**src/rtl/pulse_profile_sequencer.sv**
```systemverilog
// Pulse profile sequencer: stores four 3-channel pulse profiles and plays them in
// order, loading each into the downstream pulse generator for a programmable dwell time.
module pulse_profile_sequencer (
    input  logic        clk,
    input  logic        RST,
    input  logic        wr_en,
    input  logic [3:0]  wr_addr,
    input  logic [11:0] wr_data,
    output logic        wr_ready,
    input  logic        start,
    input  logic        stop,
    input  logic        loop,
    input  logic [1:0]  last_prof,
    input  logic [7:0]  dwell,
    output logic        SET,
    output logic [11:0] PulseW,
    output logic [11:0] Period,
    output logic [11:0] Phase,
    output logic [1:0]  cur_prof,
    output logic        busy,
    output logic        done
);

    localparam logic [1:0] ST_IDLE = 2'd0;
    localparam logic [1:0] ST_LOAD = 2'd1;
    localparam logic [1:0] ST_RUN  = 2'd2;

    // Indexed by {profile, channel}; channel-3 slots are never written and never read.
    logic [11:0] prof_mem_r [0:15];
    logic [1:0]  state_r;
    logic [7:0]  cnt_r;
    logic [7:0]  dwell_r;
    logic        set_r;
    logic        done_r;
    logic        busy_r;
    logic [1:0]  cur_prof_r;
    logic [11:0] pulse_w_r;
    logic [11:0] period_r;
    logic [11:0] phase_r;

    logic        wr_ready_s;
    logic        wr_accept_s;
    logic        last_run_s;
    logic [1:0]  state_nxt_s;
    logic        load_s;
    logic [1:0]  load_prof_s;
    logic        done_s;
    logic [11:0] ld_ch0_s;
    logic [11:0] ld_ch1_s;
    logic [11:0] ld_ch2_s;

    // Write handshake: only the profile being played is locked against writes.
    always_comb begin
        wr_ready_s  = !(busy_r && (wr_addr[3:2] == cur_prof_r));
        wr_accept_s = wr_en && wr_ready_s && (wr_addr[1:0] != 2'd3);
    end

    assign wr_ready = wr_ready_s;

    // Next-state decision; dwell_r - 1 wraps to 255 so a dwell of 0 gives 256 RUN cycles.
    always_comb begin
        state_nxt_s = state_r;
        load_s      = 1'b0;
        load_prof_s = cur_prof_r;
        done_s      = 1'b0;
        last_run_s  = (state_r == ST_RUN) && (cnt_r == (dwell_r - 8'd1));
        case (state_r)
            ST_IDLE: begin
                if (start && !stop) begin
                    state_nxt_s = ST_LOAD;
                    load_s      = 1'b1;
                    load_prof_s = 2'd0;
                end else begin
                    state_nxt_s = ST_IDLE;
                end
            end
            ST_LOAD: begin
                if (stop) begin
                    state_nxt_s = ST_IDLE;
                end else begin
                    state_nxt_s = ST_RUN;
                end
            end
            ST_RUN: begin
                if (stop) begin
                    state_nxt_s = ST_IDLE;
                end else if (!last_run_s) begin
                    state_nxt_s = ST_RUN;
                end else if (cur_prof_r != last_prof) begin
                    state_nxt_s = ST_LOAD;
                    load_s      = 1'b1;
                    load_prof_s = cur_prof_r + 2'd1;
                end else if (loop) begin
                    state_nxt_s = ST_LOAD;
                    load_s      = 1'b1;
                    load_prof_s = 2'd0;
                end else begin
                    state_nxt_s = ST_IDLE;
                    done_s      = 1'b1;
                end
            end
            default: begin
                state_nxt_s = ST_IDLE;
            end
        endcase
    end

    // Channel words of the profile about to be loaded.
    always_comb begin
        ld_ch0_s = prof_mem_r[{load_prof_s, 2'd0}];
        ld_ch1_s = prof_mem_r[{load_prof_s, 2'd1}];
        ld_ch2_s = prof_mem_r[{load_prof_s, 2'd2}];
    end

    // Profile storage.
    always_ff @(posedge clk) begin
        if (RST) begin
            for (int i = 0; i < 16; i++) begin
                prof_mem_r[i] <= 12'd0;
            end
        end else if (wr_accept_s) begin
            prof_mem_r[wr_addr] <= wr_data;
        end
    end

    // Sequencer state, dwell counter and registered outputs.
    always_ff @(posedge clk) begin
        if (RST) begin
            state_r    <= ST_IDLE;
            cnt_r      <= 8'd0;
            dwell_r    <= 8'd0;
            set_r      <= 1'b0;
            done_r     <= 1'b0;
            busy_r     <= 1'b0;
            cur_prof_r <= 2'd0;
            pulse_w_r  <= 12'd0;
            period_r   <= 12'd0;
            phase_r    <= 12'd0;
        end else begin
            state_r <= state_nxt_s;
            set_r   <= load_s;
            done_r  <= done_s;
            busy_r  <= (state_nxt_s != ST_IDLE);
            if (state_r == ST_LOAD) begin
                cnt_r   <= 8'd0;
                dwell_r <= dwell;
            end else if (state_r == ST_RUN) begin
                cnt_r <= cnt_r + 8'd1;
            end
            if (load_s) begin
                cur_prof_r <= load_prof_s;
                pulse_w_r  <= {ld_ch2_s[11:8], ld_ch1_s[11:8], ld_ch0_s[11:8]};
                period_r   <= {ld_ch2_s[7:4],  ld_ch1_s[7:4],  ld_ch0_s[7:4]};
                phase_r    <= {ld_ch2_s[3:0],  ld_ch1_s[3:0],  ld_ch0_s[3:0]};
            end
        end
    end

    assign SET      = set_r;
    assign done     = done_r;
    assign busy     = busy_r;
    assign cur_prof = cur_prof_r;
    assign PulseW   = pulse_w_r;
    assign Period   = period_r;
    assign Phase    = phase_r;

endmodule

```
**config.mk**
```make
export PLATFORM = ihp-sg13g2
export DESIGN_NAME = pulse_profile_sequencer
export DESIGN_NICKNAME = d
export VERILOG_FILES = /design/src/rtl/pulse_profile_sequencer.sv
export SDC_FILE = /design/constraint.sdc
export NUM_CORES = 1
export LEC_CHECK = 0
export BUFFER_PORTS_ARGS = -buffer_cell sg13g2_buf_2
export CORE_UTILIZATION = 50
export DETAILED_ROUTE_END_ITERATION = 10
export PLACE_DENSITY_LB_ADDON = 0.15
export SYNTH_ARGS = -nofsm -noshare
export SYNTH_HDL_FRONTEND = slang
export SYNTH_SLANG_ARGS = --single-unit
```
**constraint.sdc**
```tcl
create_clock -name clk -period 2.35 [get_ports clk]
set_input_delay 0.3525 -clock clk [delete_from_list [all_inputs] [get_ports clk]]
set_output_delay 0.3525 -clock clk [all_outputs]
set_load 0.03 [all_outputs]
```
Word level (Yosys, flattened, before mapping)
Memories as Yosys holds them, arrays and structs flattened. A register that Yosys moved wholly into a read port is not among the register bits.
Cells that the tools add are included.
{ "totals": {"wordCells": 59, "mem_count": 1, "output_inout_bits": 42, "ram_bits": 192, "ff_bits": 23} }
{ "op_classes": {"n_reduce_logical": 12, "n_eq_ne": 6, "n_bitwise": 2, "mux": 28, "add_sub_neg": 3} }
{ "memory_table": {"columns": ["memory", "depth", "word_bits", "rd", "rd_ports_with_merged_regs", "write_ports", "line_no", "text"], "rows": [
  ["prof_mem_r", 16, 12, 3, 3, 16, "29", "logic [11:0] prof_mem_r [0:15];"]
]} }
{ "op_table": {"columns": ["cell", "count"], "rows": [
  ["2-to-1 mux 2 bit", 8],
  ["2-to-1 mux 1 bit", 15],
  ["2-to-1 mux 12 bit", 1],
  ["OR reduction 12 bit", 1],
  ["adder 8 x 1 -> 8 bit, second input constant", 1],
  ["== test 8 bit", 1],
  ["subtractor 8 x 1 -> 8 bit, second input constant", 1],
  ["one-hot mux 2 bit (3 select lines)", 1],
  ["logical AND 1 bit", 5],
  ["OR reduction 5 bit", 1],
  ["2-to-1 mux 4 bit", 1],
  ["one-hot mux 2 bit (2 select lines)", 1],
  ["adder 2 x 1 -> 2 bit, second input constant", 1],
  ["== test 2 x 1 -> 1 bit, second input constant", 1],
  ["== test 2 bit", 1],
  ["== test 2 bit, second input constant", 1],
  ["zero test 1 bit", 2],
  ["zero test 2 bit", 1],
  ["inequality test 2 bit", 1],
  ["inequality test 2 bit, second input constant", 1],
  ["inverter 1 bit", 2],
  ["one-hot mux 1 bit (2 select lines)", 1],
  ["nonzero test 2 bit", 1],
  ["OR reduction 2 bit", 1]
]} }

Depth between registers and ports, before layout
Gate-level depths: netlist (run 1).
{ "depth": {"ltp_word": 10, "ltp_mapped": 13, "ltp_nobuf": 9} }

Worst setup path before layout (run 1)
OpenSTA, ideal clock, no wires.
{ "synth_timing": {"kind": "reg2reg", "start": "register dwell_r[1]", "end": "register period_r[10] (netlist: Period[10]), read port of prof_mem_r", "path_buffers": 4, "setup_time_ps": 120, "stages_incl_launch_ff": 14, "period_less_slack_ps": 2017, "slack_ps": 333, "arrival_time_ps": 1897, "path_cell_list": "dfrbpq_1 buf_16 or4_1 or3_1 mux2_1 or4_1 buf_4 or4_1 a221oi_1 buf_8 buf_16 mux2_1 a22oi_1 nand2_1"} }
{ "synth_via": {"elab_chain_len": 6} }
{ "synth_rtl": {"columns": ["element", "line_no", "text"], "rows": [
  ["start: declaration", "32", "logic [7:0] dwell_r;"],
  ["start signal: assignment", "146", "dwell_r <= dwell;"],
  ["subtractor 8 x 1 -> 8 bit (*)", "66", "last_run_s = (state_r == ST_RUN) && (cnt_r == (dwell_r - 8'd1));"],
  ["== test 8 bit (*)", "66", null],
  ["logical AND 1 bit (*)", "66", null],
  ["2-to-1 mux 2 bit / 2-to-1 mux 1 bit (equally long branches)", "87", "end else if (!last_run_s) begin"],
  ["2-to-1 mux 2 bit / 2-to-1 mux 1 bit (equally long branches)", "85", "if (stop) begin"],
  ["one-hot mux 2 bit (2 select lines) / one-hot mux 1 bit (2 select lines) (equally long branches)", "67", "case (state_r)"],
  ["end: declaration", "38", "logic [11:0] period_r;"]
]} }
Mark *: on every way between the ends. The rest lies on a longest branch, timed or not.
A chain may end at the register's enable or synchronous reset.

Final worst setup path (run 1)
{ "layout_timing": {"start": "register dwell_r[0]", "end": "register period_r[1] (netlist: Period[1]), read port of prof_mem_r"} }
The elaborated chain is that of the path after synthesis.

==> results of run 1 <==
-- state kept, by name, indices dropped and copies added (netlist names) --
signal      flops
cnt_r           8
busy            1
Period         12
cur_prof        2
prof_mem_r    144
done            1
PulseW         12
Phase          12
state_r         2
dwell_r         8
-- metrics by stage --
stage / instances / TNS, ns
6_report: 1333 / 0
5_1_grt: 1333 / -0.02855
4_1_cts: 1325 / 0
3_5_place_dp: 1291 / 0
3_3_place_gp: 1291 / 0
2_1_floorplan: 1194 / 0
-- Yosys cell counts (all sizes together), types with 2 or more instances --
cell type | n | area, um2
or4 | 3 | 43.55
nand2 | 267 | 1938
nand3b | 3 | 38.10
a221oi | 2 | 29.03
a21oi | 11 | 99.79
o21ai | 88 | 798.3
nor4 | 4 | 54.43
and2 | 7 | 63.50
xor2 | 7 | 101.6
xnor2 | 9 | 130.6
buf | 82 | 1129
nand2b | 11 | 105.2
nand3 | 8 | 72.58
or3 | 2 | 25.40
nor3 | 9 | 81.65
mux2 | 135 | 2455
and4 | 2 | 29.03
a22oi | 37 | 401.4
dfrbpq | 202 | 9896
nor2 | 25 | 181.4
nor2b | 68 | 616.9
inv | 8 | 43.55
-- area by class of cell --
class,instances,area share
Multi-Input combinational cell,700,0.3345
Clock buffer,34,0.06576
Timing Repair Buffer,187,0.07625
Inverter,8,0.001998
Sequential cell,202,0.4543
Tie cell,202,0.06726
-- logic make-up after synthesis --
family,count (synthesis)
buffers and inverters,90
flip-flops,202
AO/OA/AOI/OAI,139
XOR/XNOR,16
AND/OR/NAND/NOR,410
multiplexers,135
other,1
-- path summary, 6_finish.rpt --
| check | endpoint | slack, ns | depth (start not counted) |
|---|---|---|---|
| worst max register to register | Period[1]$_SDFFE_PP0P_ | 0.12 | 12 |
| worst min register to register | Period[3]$_SDFFE_PP0P_ | 0.28 | 2 |
| worst max-delay path | Period[1]$_SDFFE_PP0P_ | 0.12 | 12 |
| worst min-delay path | done$_SDFF_PP0_ | 0.21 | 2 |
-- power by group through the flow --
| stage | clock network (mW) | logic [mW] | registers [mW] |
|---|---|---|---|
| final | 2.94 | 0.234 | 4.71 |
| after global placement | 0 | 0.228 | 4.75 |
| after floorplan | 0 | 0.157 | 4.75 |
| after CTS | 2.97 | 0.231 | 4.71 |
| after detailed placement | 0 | 0.230 | 4.75 |
| after global routing | 3.09 | 0.265 | 4.71 |
-- what timing repair did --
action                     4_1_cts  5_1_grt
setup endpoints to repair        0       34
setup buffers                    0        8
resized for setup                0       14
hold buffers                     0        0
-- layer usage --
metal	share of wire	track usage	vias up	wire length, um
Metal1	-	-	3940	-
Metal2	0.56	0.2111	3130	17820
Metal5	0.00038	0	-	12
Metal3	0.43	0.1286	85	13600
Metal4	0.016	0.0004268	3	498
-- critical path, cell delays in order, from the launching register on --
cell,delay [ns]
dfrbpq_2,0.21
or4_1,0.23
or3_1,0.14
mux2_1,0.16
or4_1,0.28
buf_1,0.10
o21ai_1,0.09
nand3_1,0.15
nor3_1,0.17
buf_2,0.19
buf_1,0.19
a22oi_1,0.14
nand2_1,0.05
==> summary.md, run 1 <==
| Metric | Value |
|---|---|
| P_sw | `1.173 mW` |
| Initial DRC Count | `298` |
| DP Worst Slack | `0.06666 ns` |
| Total CTS buffers | `31` |
| Power Density | `361.7 nW/um2` |
| Crit path kind | `flop to flop` |
| Final ANT Viol Nets | `0` |
| Post-Route WL | `31930 um` |
| Fraction of layout instances using a drive strength above 1 | `0.1095` |
| Sw Share | `0.1488` |
| Post-DR vias/cell | `5.370` |
| Compound-Gate Fraction of Synth Area | `0.07304` |
| Register area | `9901 um2` |
| Final Power | `7.884 mW` |
| GR Overflow Total | `0` |
| Area Growth Syn to Fin | `18.69%` |
| Die area | `51370 um2` |
| Period utilisation layout | `0.9484` |
| Final setup fails | `0` |
| Post-synth cell types | `32` |
| Overall routing resource usage | `0.08290` |
| Worst min-delay path startpoint | `RST` |
| Most frequent cells in the layout | `nand2_1 (267), tiehi (202), dfrbpq_1 (199)` |
| Reg2reg start | `dwell_r[0]$_SDFFE_PP0P_` |
| Clock transition at the registers of the reported paths | `0.03 ns` |
| Largest family of logic cells by synthesized area | `simple AND/OR/NAND/NOR gates` |
| First-pass GRT wire length | `50390 um` |
| Simple-gate area share of the yosys netlist | `0.1775` |
| Fin area | `21800 um2` |
| Footprint of the multi-input gates | `7290 um2` |
| Max Cap Viol | `0` |
| Slew Limit Fails | `0` |
| Startpoint types | `flop` |
| CTS root buf | `buf_8` |
| Core area | `36110 um2` |
| #FFs+latches synth | `202` |
| HP Class | `input pin to flop` |
| Starting Density | `0.5086` |
| Ys Warns | `1` |
| Combinational power share | `0.030` |
| N_taps | `0` |
| CTS tree | `built` |
| # rows | `50` |
| Placed instance area | `20260 um2` |
| Int Pwr | `6.709 mW` |
| Most common cell after layout, fill and taps aside | `nand2_1` |
| Initial antenna violation count | `0` |
| Syn avg cell area | `18.49 um2` |
| CTS HTree Levels | `2` |
| # port buffers | `73` |
| DRC violation count after routing | `0` |
| Final Skew | `0.006251 ns` |
| CP Capture Type | `flop` |
| Detail Placement HPWL | `24420 um` |
| Worst-Skew Late Latency | `0.30 ns` |
| Die Wd | `226.6 um` |
| Crit path setup slack, layout | `0.1213 ns` |
| Cells after Synth | `993` |
| Sequential Power Share | `0.598` |
| RD Place Congestion | `0.5155` |
| Seq/Total Area, Yosys | `0.5389` |
| Crit Path Max Fanout | `7` |
| Clk sinks | `202` |
| Drt first pass iters | `4` |
| Chip Height | `226.6 um` |
| WL/cell | `23.96 um` |
| Worst EP arrival | `2.40 ns` |
| CP Data Required Time | `2.53 ns` |
| Routed vias | `7158` |
| Max-fanout violation count | `0` |
| XOR/XNOR Fraction of Synth Area | `0.01265` |
| Core Util, Final | `0.6037` |
| Diode count | `0` |
| Max IR drop VDD | `4.322 mV` |
| Top FF cell, synth | `dfrbpq_1` |
| Min cycle time layout | `2.229 ns` |
| NumNets Final | `1364` |
| Clock network fraction of total power | `0.372` |
| Largest net degree at the start of global routing | `9` |
| Static leakage | `998.9 nW` |
| Fmax | `0.4487 GHz` |
| Final Hold Fails | `0` |
| Vias in the first global route | `7499` |
| Worst Tran Pin Value | `0.4178 ns` |
| Post-synthesis mux area share | `0.1337` |
| IO Count | `74` |
| Post-Syn Area | `18360 um2` |
| Hold slack final | `0.2134 ns` |
| Rel. slew slack | `0.8334` |
| Status | `complete, no violations` |
| # fillers | `1954` |
| Worst Setup SP | `dwell_r[0]$_SDFFE_PP0P_` |
| Clk buf depth | `3` |
(Power assumes the default switching activity.)
==> run 2: changes to the inputs <==
Clock period 2.35 ns to 2.5 ns, I/O delays scaled along.
==> summary.md, run 2 (same netlist as run 1, synthesis figures left out) <==
| Metric | Value |
|---|---|
| DP Worst Slack | `0.1257 ns (+0.05907 ns)` |
| Overall routing resource usage | `0.08308 (+0.0001881)` |
| Status | `complete, no violations` |
| Routed vias | `7156 (-0.028%)` |
| # port buffers | `73 (unchanged)` |
| DRC violation count after routing | `0 (unchanged)` |
| Vias in the first global route | `7487 (-0.16%)` |
| Worst EP arrival | `2.52 ns (+0.12 ns)` |
| Detail Placement HPWL | `24450 um (+0.11%)` |
| Post-DR vias/cell | `5.380 (+0.20%)` |
| Max-fanout violation count | `0 (unchanged)` |
| Core area | `36110 um2 (unchanged)` |
| Clk buf depth | `3 (unchanged)` |
| Slew Limit Fails | `0 (unchanged)` |
| Slowest cell delay on critical path | `0.31 ns (+0.03 ns)` |
| RD Place Congestion | `0.5140 (-0.29%)` |
| NumNets Final | `1361 (-0.22%)` |
| Min cycle time layout | `2.338 ns (+0.1096 ns)` |
| HP Class | `input pin to flop` |
| Max Cap Viol | `0 (unchanged)` |
| # rows | `50 (unchanged)` |
| CP Cell Sequence | `or4_1 -> nor4_1 -> a221oi_1 -> or4_1 -> or4_1 -> a221oi_1 -> buf_2 -> buf_4 -> buf_1 -> mux2_1 -> a22oi_1 -> nand2_1` |
| Fraction of layout instances using a drive strength above 1 | `0.09699 (-0.01253)` |
| Startpoint types | `flop` |
| Placed instance count | `1296 (+0.39%)` |
| Worst-Skew Late Latency | `0.30 ns (about the same)` |
| Clock transition at the registers of the reported paths | `0.03 ns (about the same)` |
| Final Power | `7.416 mW (-5.9%)` |
| Most frequent cells in the layout | `nand2_1 (267), dfrbpq_1 (202), tiehi (202)` |
| Final Skew | `0.005191 ns (-0.001060 ns)` |
| Starting Density | `0.5086 (unchanged)` |
| Post-CTS Setup Bufs | `0 (unchanged)` |
| GR Overflow Total | `0 (unchanged)` |
| Final ANT Viol Nets | `0 (unchanged)` |
| TNS Setup | `0 ns (unchanged)` |
| Crit path setup slack, layout | `0.1617 ns (+0.04041 ns)` |
| Slowest cell on the critical path | `or4_1` |
| Die Wd | `226.6 um (unchanged)` |
| CP Capture Type | `flop` |
| Diode count | `0 (unchanged)` |
| Top reg by flops | `prof_mem_r` |
| CP dominant cell by count | `or4_1` |
| Total CTS buffers | `31 (unchanged)` |
| Core Util, Final | `0.6002 (-0.003467)` |
| IO Count | `74 (unchanged)` |
| CTS root buf | `buf_8` |
| Largest register FFs | `144 (unchanged)` |
| Initial antenna violation count | `0 (unchanged)` |
| CTS HTree Levels | `2 (unchanged)` |
| Die area | `51370 um2 (unchanged)` |
| Crit Path Max Fanout | `8 (+1)` |
| Crit path kind | `flop to flop` |
| RSZ-0062 raised after global routing | `no` |
| Worst Tran Pin Value | `0.4817 ns (+0.06384 ns)` |
| Power Density | `342.2 nW/um2 (-5.4%)` |
| Area Growth Syn to Fin | `18.01%` |
| N_taps | `0 (unchanged)` |
| Final Hold Fails | `0 (unchanged)` |
| Final setup fails | `0 (unchanged)` |
| CTS tree | `built` |
| Chip Height | `226.6 um (unchanged)` |
| Clk sinks | `202 (unchanged)` |
| # fillers | `1893 (-3.1%)` |
| Post-Route WL | `32320 um (+1.2%)` |
| Static leakage | `1017 nW (+1.8%)` |
| Largest net degree at the start of global routing | `9 (unchanged)` |
| Drt first pass iters | `4 (unchanged)` |
| WL/cell | `24.30 um (+1.4%)` |
| Rel. slew slack | `0.8079 (-0.02546)` |
| Most common cell after layout, fill and taps aside | `nand2_1` |
| First-pass GRT wire length | `50370 um (about the same)` |
| CP Data Required Time | `2.68 ns (+0.15 ns)` |
| Post-Layout Cell Count | `1330 (-0.23%)` |
| Period utilisation layout | `0.9353 (-0.01307)` |
| Max IR drop VDD | `5.400 mV (+25%)` |
| Initial DRC Count | `326 (+9.4%)` |
| Fmax | `0.4277 GHz (-4.7%)` |
-- run 2: layer usage --
metal   GRT usage  vias to the layer above  routed length, um
Metal2     0.2079                     3113              17910
Metal3     0.1320                       87              13970
Metal4  0.0001707                        0                428
Metal5          0                        -                  0
Metal1          -                     3956                  -
-- run 2: critical path, delay by kind of cell (launching register included) --
kind            cells  cell delay (ns)
buf+inv             3             0.47
simple gates        5             0.98
mux                 1             0.19
compound gates      3             0.35
flops               1             0.23
-- run 2: stage by stage --
stage | area (um2) | hold WS [ns]
floorplan | 19820 | 0.2718
global placement | 20230 | 0.2700
detailed placement | 20230 | 0.2740
CTS | 21660 | 0.2265
global route | 21670 | 0.2217
finish | 21670 | 0.2463
-- run 2: repair_timing --
| action | 4_1_cts | 5_1_grt |
|---|---|---|
| setup endpoints to repair | 0 | 6 |
| hold buffers | 0 | 0 |
| resized for setup | 0 | 4 |
-- run 2: worst paths after layout --
path / start / end / slack, ns / cells after the start
max: dwell_r[0]$_SDFFE_PP0P_ / Phase[3]$_SDFFE_PP0P_ / 0.16 / 12
min: dwell[0] / dwell_r[0]$_SDFFE_PP0P_ / 0.25 / 3
max reg2reg: dwell_r[0]$_SDFFE_PP0P_ / Phase[3]$_SDFFE_PP0P_ / 0.16 / 12
min reg2reg: Phase[1]$_SDFFE_PP0P_ / Phase[1]$_SDFFE_PP0P_ / 0.28 / 2
-- run 2: cell type report --
cell class | instances | area (um2) | share of cell area
clock buffers | 34 | 1433 | 0.06614
inverters | 8 | 43.55 | 0.002009
multi-input cells | 700 | 7288 | 0.3363
flip-flops and latches | 202 | 9896 | 0.4566
tie cells | 202 | 1466 | 0.06765
repair buffers | 184 | 1544 | 0.07125
-- run 2: power breakdown --
part           switching [mW]  total, mW  internal, mW
Combinational           0.153      0.220        0.0669
Clock                   0.945       2.77          1.82
Sequential             0.0121       4.43          4.42
==> run 3: changes to the inputs <==
Settings changed: CORE_MARGIN set to 20, CTS_CLUSTER_SIZE set to 5.
==> summary.md, run 3 (same netlist as run 1, synthesis figures left out) <==
| Metric | Value |
|---|---|
| Drt first pass iters | `4 (unchanged)` |
| Post-DR vias/cell | `5.362 (-0.34%)` |
| Initial DRC Count | `313 (-4.0%)` |
| Die Wd | `231.6 um (+2.2%)` |
| DRC violation count after routing | `0 (unchanged)` |
| CP Data Required Time | `2.69 ns (about the same)` |
| Post-CTS Hold Buffers | `0 (unchanged)` |
| CTS HTree Levels | `3 (+1)` |
| RSZ-0062 raised after global routing | `no` |
| Startpoint types | `flop` |
| Final Skew | `0.006145 ns (+0.0009534 ns)` |
| Clk sinks | `202 (unchanged)` |
| NumNets Final | `1374 (+0.96%)` |
| Max IR drop VDD | `7.840 mV (+45%)` |
| Largest net degree at the start of global routing | `9 (unchanged)` |
| IO Count | `74 (unchanged)` |
| Final ANT Viol Nets | `0 (unchanged)` |
| Static leakage | `943.7 nW (-7.2%)` |
| RD Place Congestion | `0.5141 (about the same)` |
| Most frequent cells in the layout | `nand2_1 (267), dfrbpq_1 (202), tiehi (202)` |
| Power Density | `393.0 nW/um2 (+15%)` |
| Worst Tran Pin Value | `0.4936 ns (+0.01194 ns)` |
| Detail Placement HPWL | `24810 um (+1.5%)` |
| Worst reg2reg path depth | `12 (unchanged)` |
| Core area | `35380 um2 (-2.0%)` |
| Overall routing resource usage | `0.08186 (-0.001221)` |
| Fraction of layout instances using a drive strength above 1 | `0.1157 (+0.01873)` |
| Worst EP arrival | `2.53 ns (about the same)` |
| Max Cap Viol | `0 (unchanged)` |
| Most common cell after layout, fill and taps aside | `nand2_1` |
| Starting Density | `0.5190 (+0.01038)` |
| Die area | `53660 um2 (+4.5%)` |
| Min cycle time layout | `2.341 ns (+0.002888 ns)` |
| # rows | `49 (-2.0%)` |
| Reg2reg end | `PulseW[6]$_SDFFE_PP0P_` |
| CTS tree | `built` |
| Rel. slew slack | `0.8031 (-0.004761)` |
| Worst hold stages | `3 (unchanged)` |
| Period utilisation layout | `0.9365 (+0.001155)` |
| Top reg by flops | `prof_mem_r` |
| N_taps | `0 (unchanged)` |
| Reg2reg start | `dwell_r[1]$_SDFFE_PP0P_` |
| Diode count | `0 (unchanged)` |
| Area Growth Syn to Fin | `23.22%` |
| First-pass GRT wire length | `51700 um (+2.6%)` |
| Hold-critical path endpoint | `dwell_r[6]$_SDFFE_PP0P_` |
| Chip Height | `231.6 um (+2.2%)` |
| WL/cell | `24.42 um (+0.51%)` |
| Largest register FFs | `144 (unchanged)` |
| # fillers | `1753 (-7.4%)` |
| Worst min-delay path startpoint | `dwell[6]` |
| Total CTS buffers | `50 (+61%)` |
| TNS Setup | `0 ns (unchanged)` |
| Fmax | `0.4271 GHz (-0.12%)` |
| Post-CTS Setup Bufs | `0 (unchanged)` |
| Clk buf depth | `3 (unchanged)` |
| Routed vias | `7228 (+1.0%)` |
| Worst-Skew Late Latency | `0.31 ns (about the same)` |
| Final Hold Fails | `0 (unchanged)` |
| CP Capture Type | `flop` |
| CTS root buf | `buf_8` |
| Initial antenna violation count | `0 (unchanged)` |
| Max-fanout violation count | `0 (unchanged)` |
| DP Worst Slack | `0.1463 ns (+0.02056 ns)` |
| Vias in the first global route | `7692 (+2.7%)` |
| Clock transition at the registers of the reported paths | `0.02 ns (about the same)` |
| HP Class | `input pin to flop` |
| Crit path setup slack, layout | `0.1588 ns (-0.002888 ns)` |
| Crit Path Max Fanout | `8 (unchanged)` |
| Final setup fails | `0 (unchanged)` |
| Status | `complete, no violations` |
| Crit path kind | `flop to flop` |
| # port buffers | `73 (unchanged)` |
| GR Overflow Total | `0 (unchanged)` |
| Slew Limit Fails | `0 (unchanged)` |
| Post-Route WL | `32920 um (+1.9%)` |
| Worst R2R Setup Slack | `0.16 ns (about the same)` |
## run 3: cell types whose count changed in the layout (fill, tap and decap cells not counted)
| cell | previous run | this run |
|---|---|---|
| buf_16 | 29 | 48 |
| buf_1 | 94 | 85 |
| buf_8 | 7 | 13 |
| buf_2 | 85 | 87 |
## run 3: worst max-delay path by stage
stage	startpoint	endpoint	slack, ns	depth (start not counted)
after floorplan	dwell_r[1]$_SDFFE_PP0P_	Period[10]$_SDFFE_PP0P_	0.48	13
after global placement	dwell_r[0]$_SDFFE_PP0P_	Phase[4]$_SDFFE_PP0P_	0.21	12
after detailed placement	dwell_r[1]$_SDFFE_PP0P_	Phase[4]$_SDFFE_PP0P_	0.15	12
after CTS	dwell_r[1]$_SDFFE_PP0P_	Phase[4]$_SDFFE_PP0P_	0.10	12
after global routing	dwell_r[1]$_SDFFE_PP0P_	Period[0]$_SDFFE_PP0P_	0.01	12
final	dwell_r[1]$_SDFFE_PP0P_	PulseW[6]$_SDFFE_PP0P_	0.16	12
## run 3: worst max-delay path, stage by stage, from the launching register on
cell	delay, ns
dfrbpq_1	0.23
or4_1	0.24
nor4_1	0.15
a221oi_1	0.08
or4_1	0.30
or4_1	0.22
a221oi_1	0.14
buf_4	0.17
buf_4	0.14
buf_2	0.17
mux2_1	0.19
a22oi_1	0.09
nand2_1	0.08
## run 3: power by group
part	total, mW	switching, mW	internal [mW]
sequential	4.44	0.0124	4.42
clock	4.24	1.18	3.06
combinational	0.220	0.154	0.0665
## run 3: per-stage QoR
step | util | area (um2) | total power, mW | hold slack (ns) | instances
after detailed placement | 0.5710 | 20210 | 4.682 | 0.2722 | 1290
after CTS | 0.6392 | 22620 | 8.918 | 0.2159 | 1348
final | 0.6395 | 22630 | 8.893 | 0.2357 | 1348
after global placement | 0.5710 | 20210 | 4.680 | 0.2684 | 1290
after global routing | 0.6395 | 22630 | 9.094 | 0.2130 | 1348
after floorplan | - | 19820 | 4.613 | 0.2718 | 1194
## run 3: cell type report
type / count / area [um2] / share of cell area
Multi-Input combinational cell: 700 / 7288 / 0.3221
Tie cell: 202 / 1466 / 0.06479
Sequential cell: 202 / 9896 / 0.4373
Inverter: 8 / 43.55 / 0.001924
Timing Repair Buffer: 178 / 1520 / 0.06720
Clock buffer: 58 / 2413 / 0.1066
## run 3: what timing repair did
item                       4_1_cts  5_1_grt
hold endpoints to repair         0        0
resized for setup                0        3
setup endpoints to repair        0        7
## run 3: metal layers
| layer | vias up | part of all wire | wire, um | GRT usage |
|---|---|---|---|---|
| Metal5 | - | 0 | 0 | 0 |
| Metal4 | 0 | 0.011 | 357 | 0 |
| Metal3 | 67 | 0.43 | 14220 | 0.1301 |
| Metal2 | 3167 | 0.56 | 18340 | 0.2052 |
| Metal1 | 3994 | - | - | - |
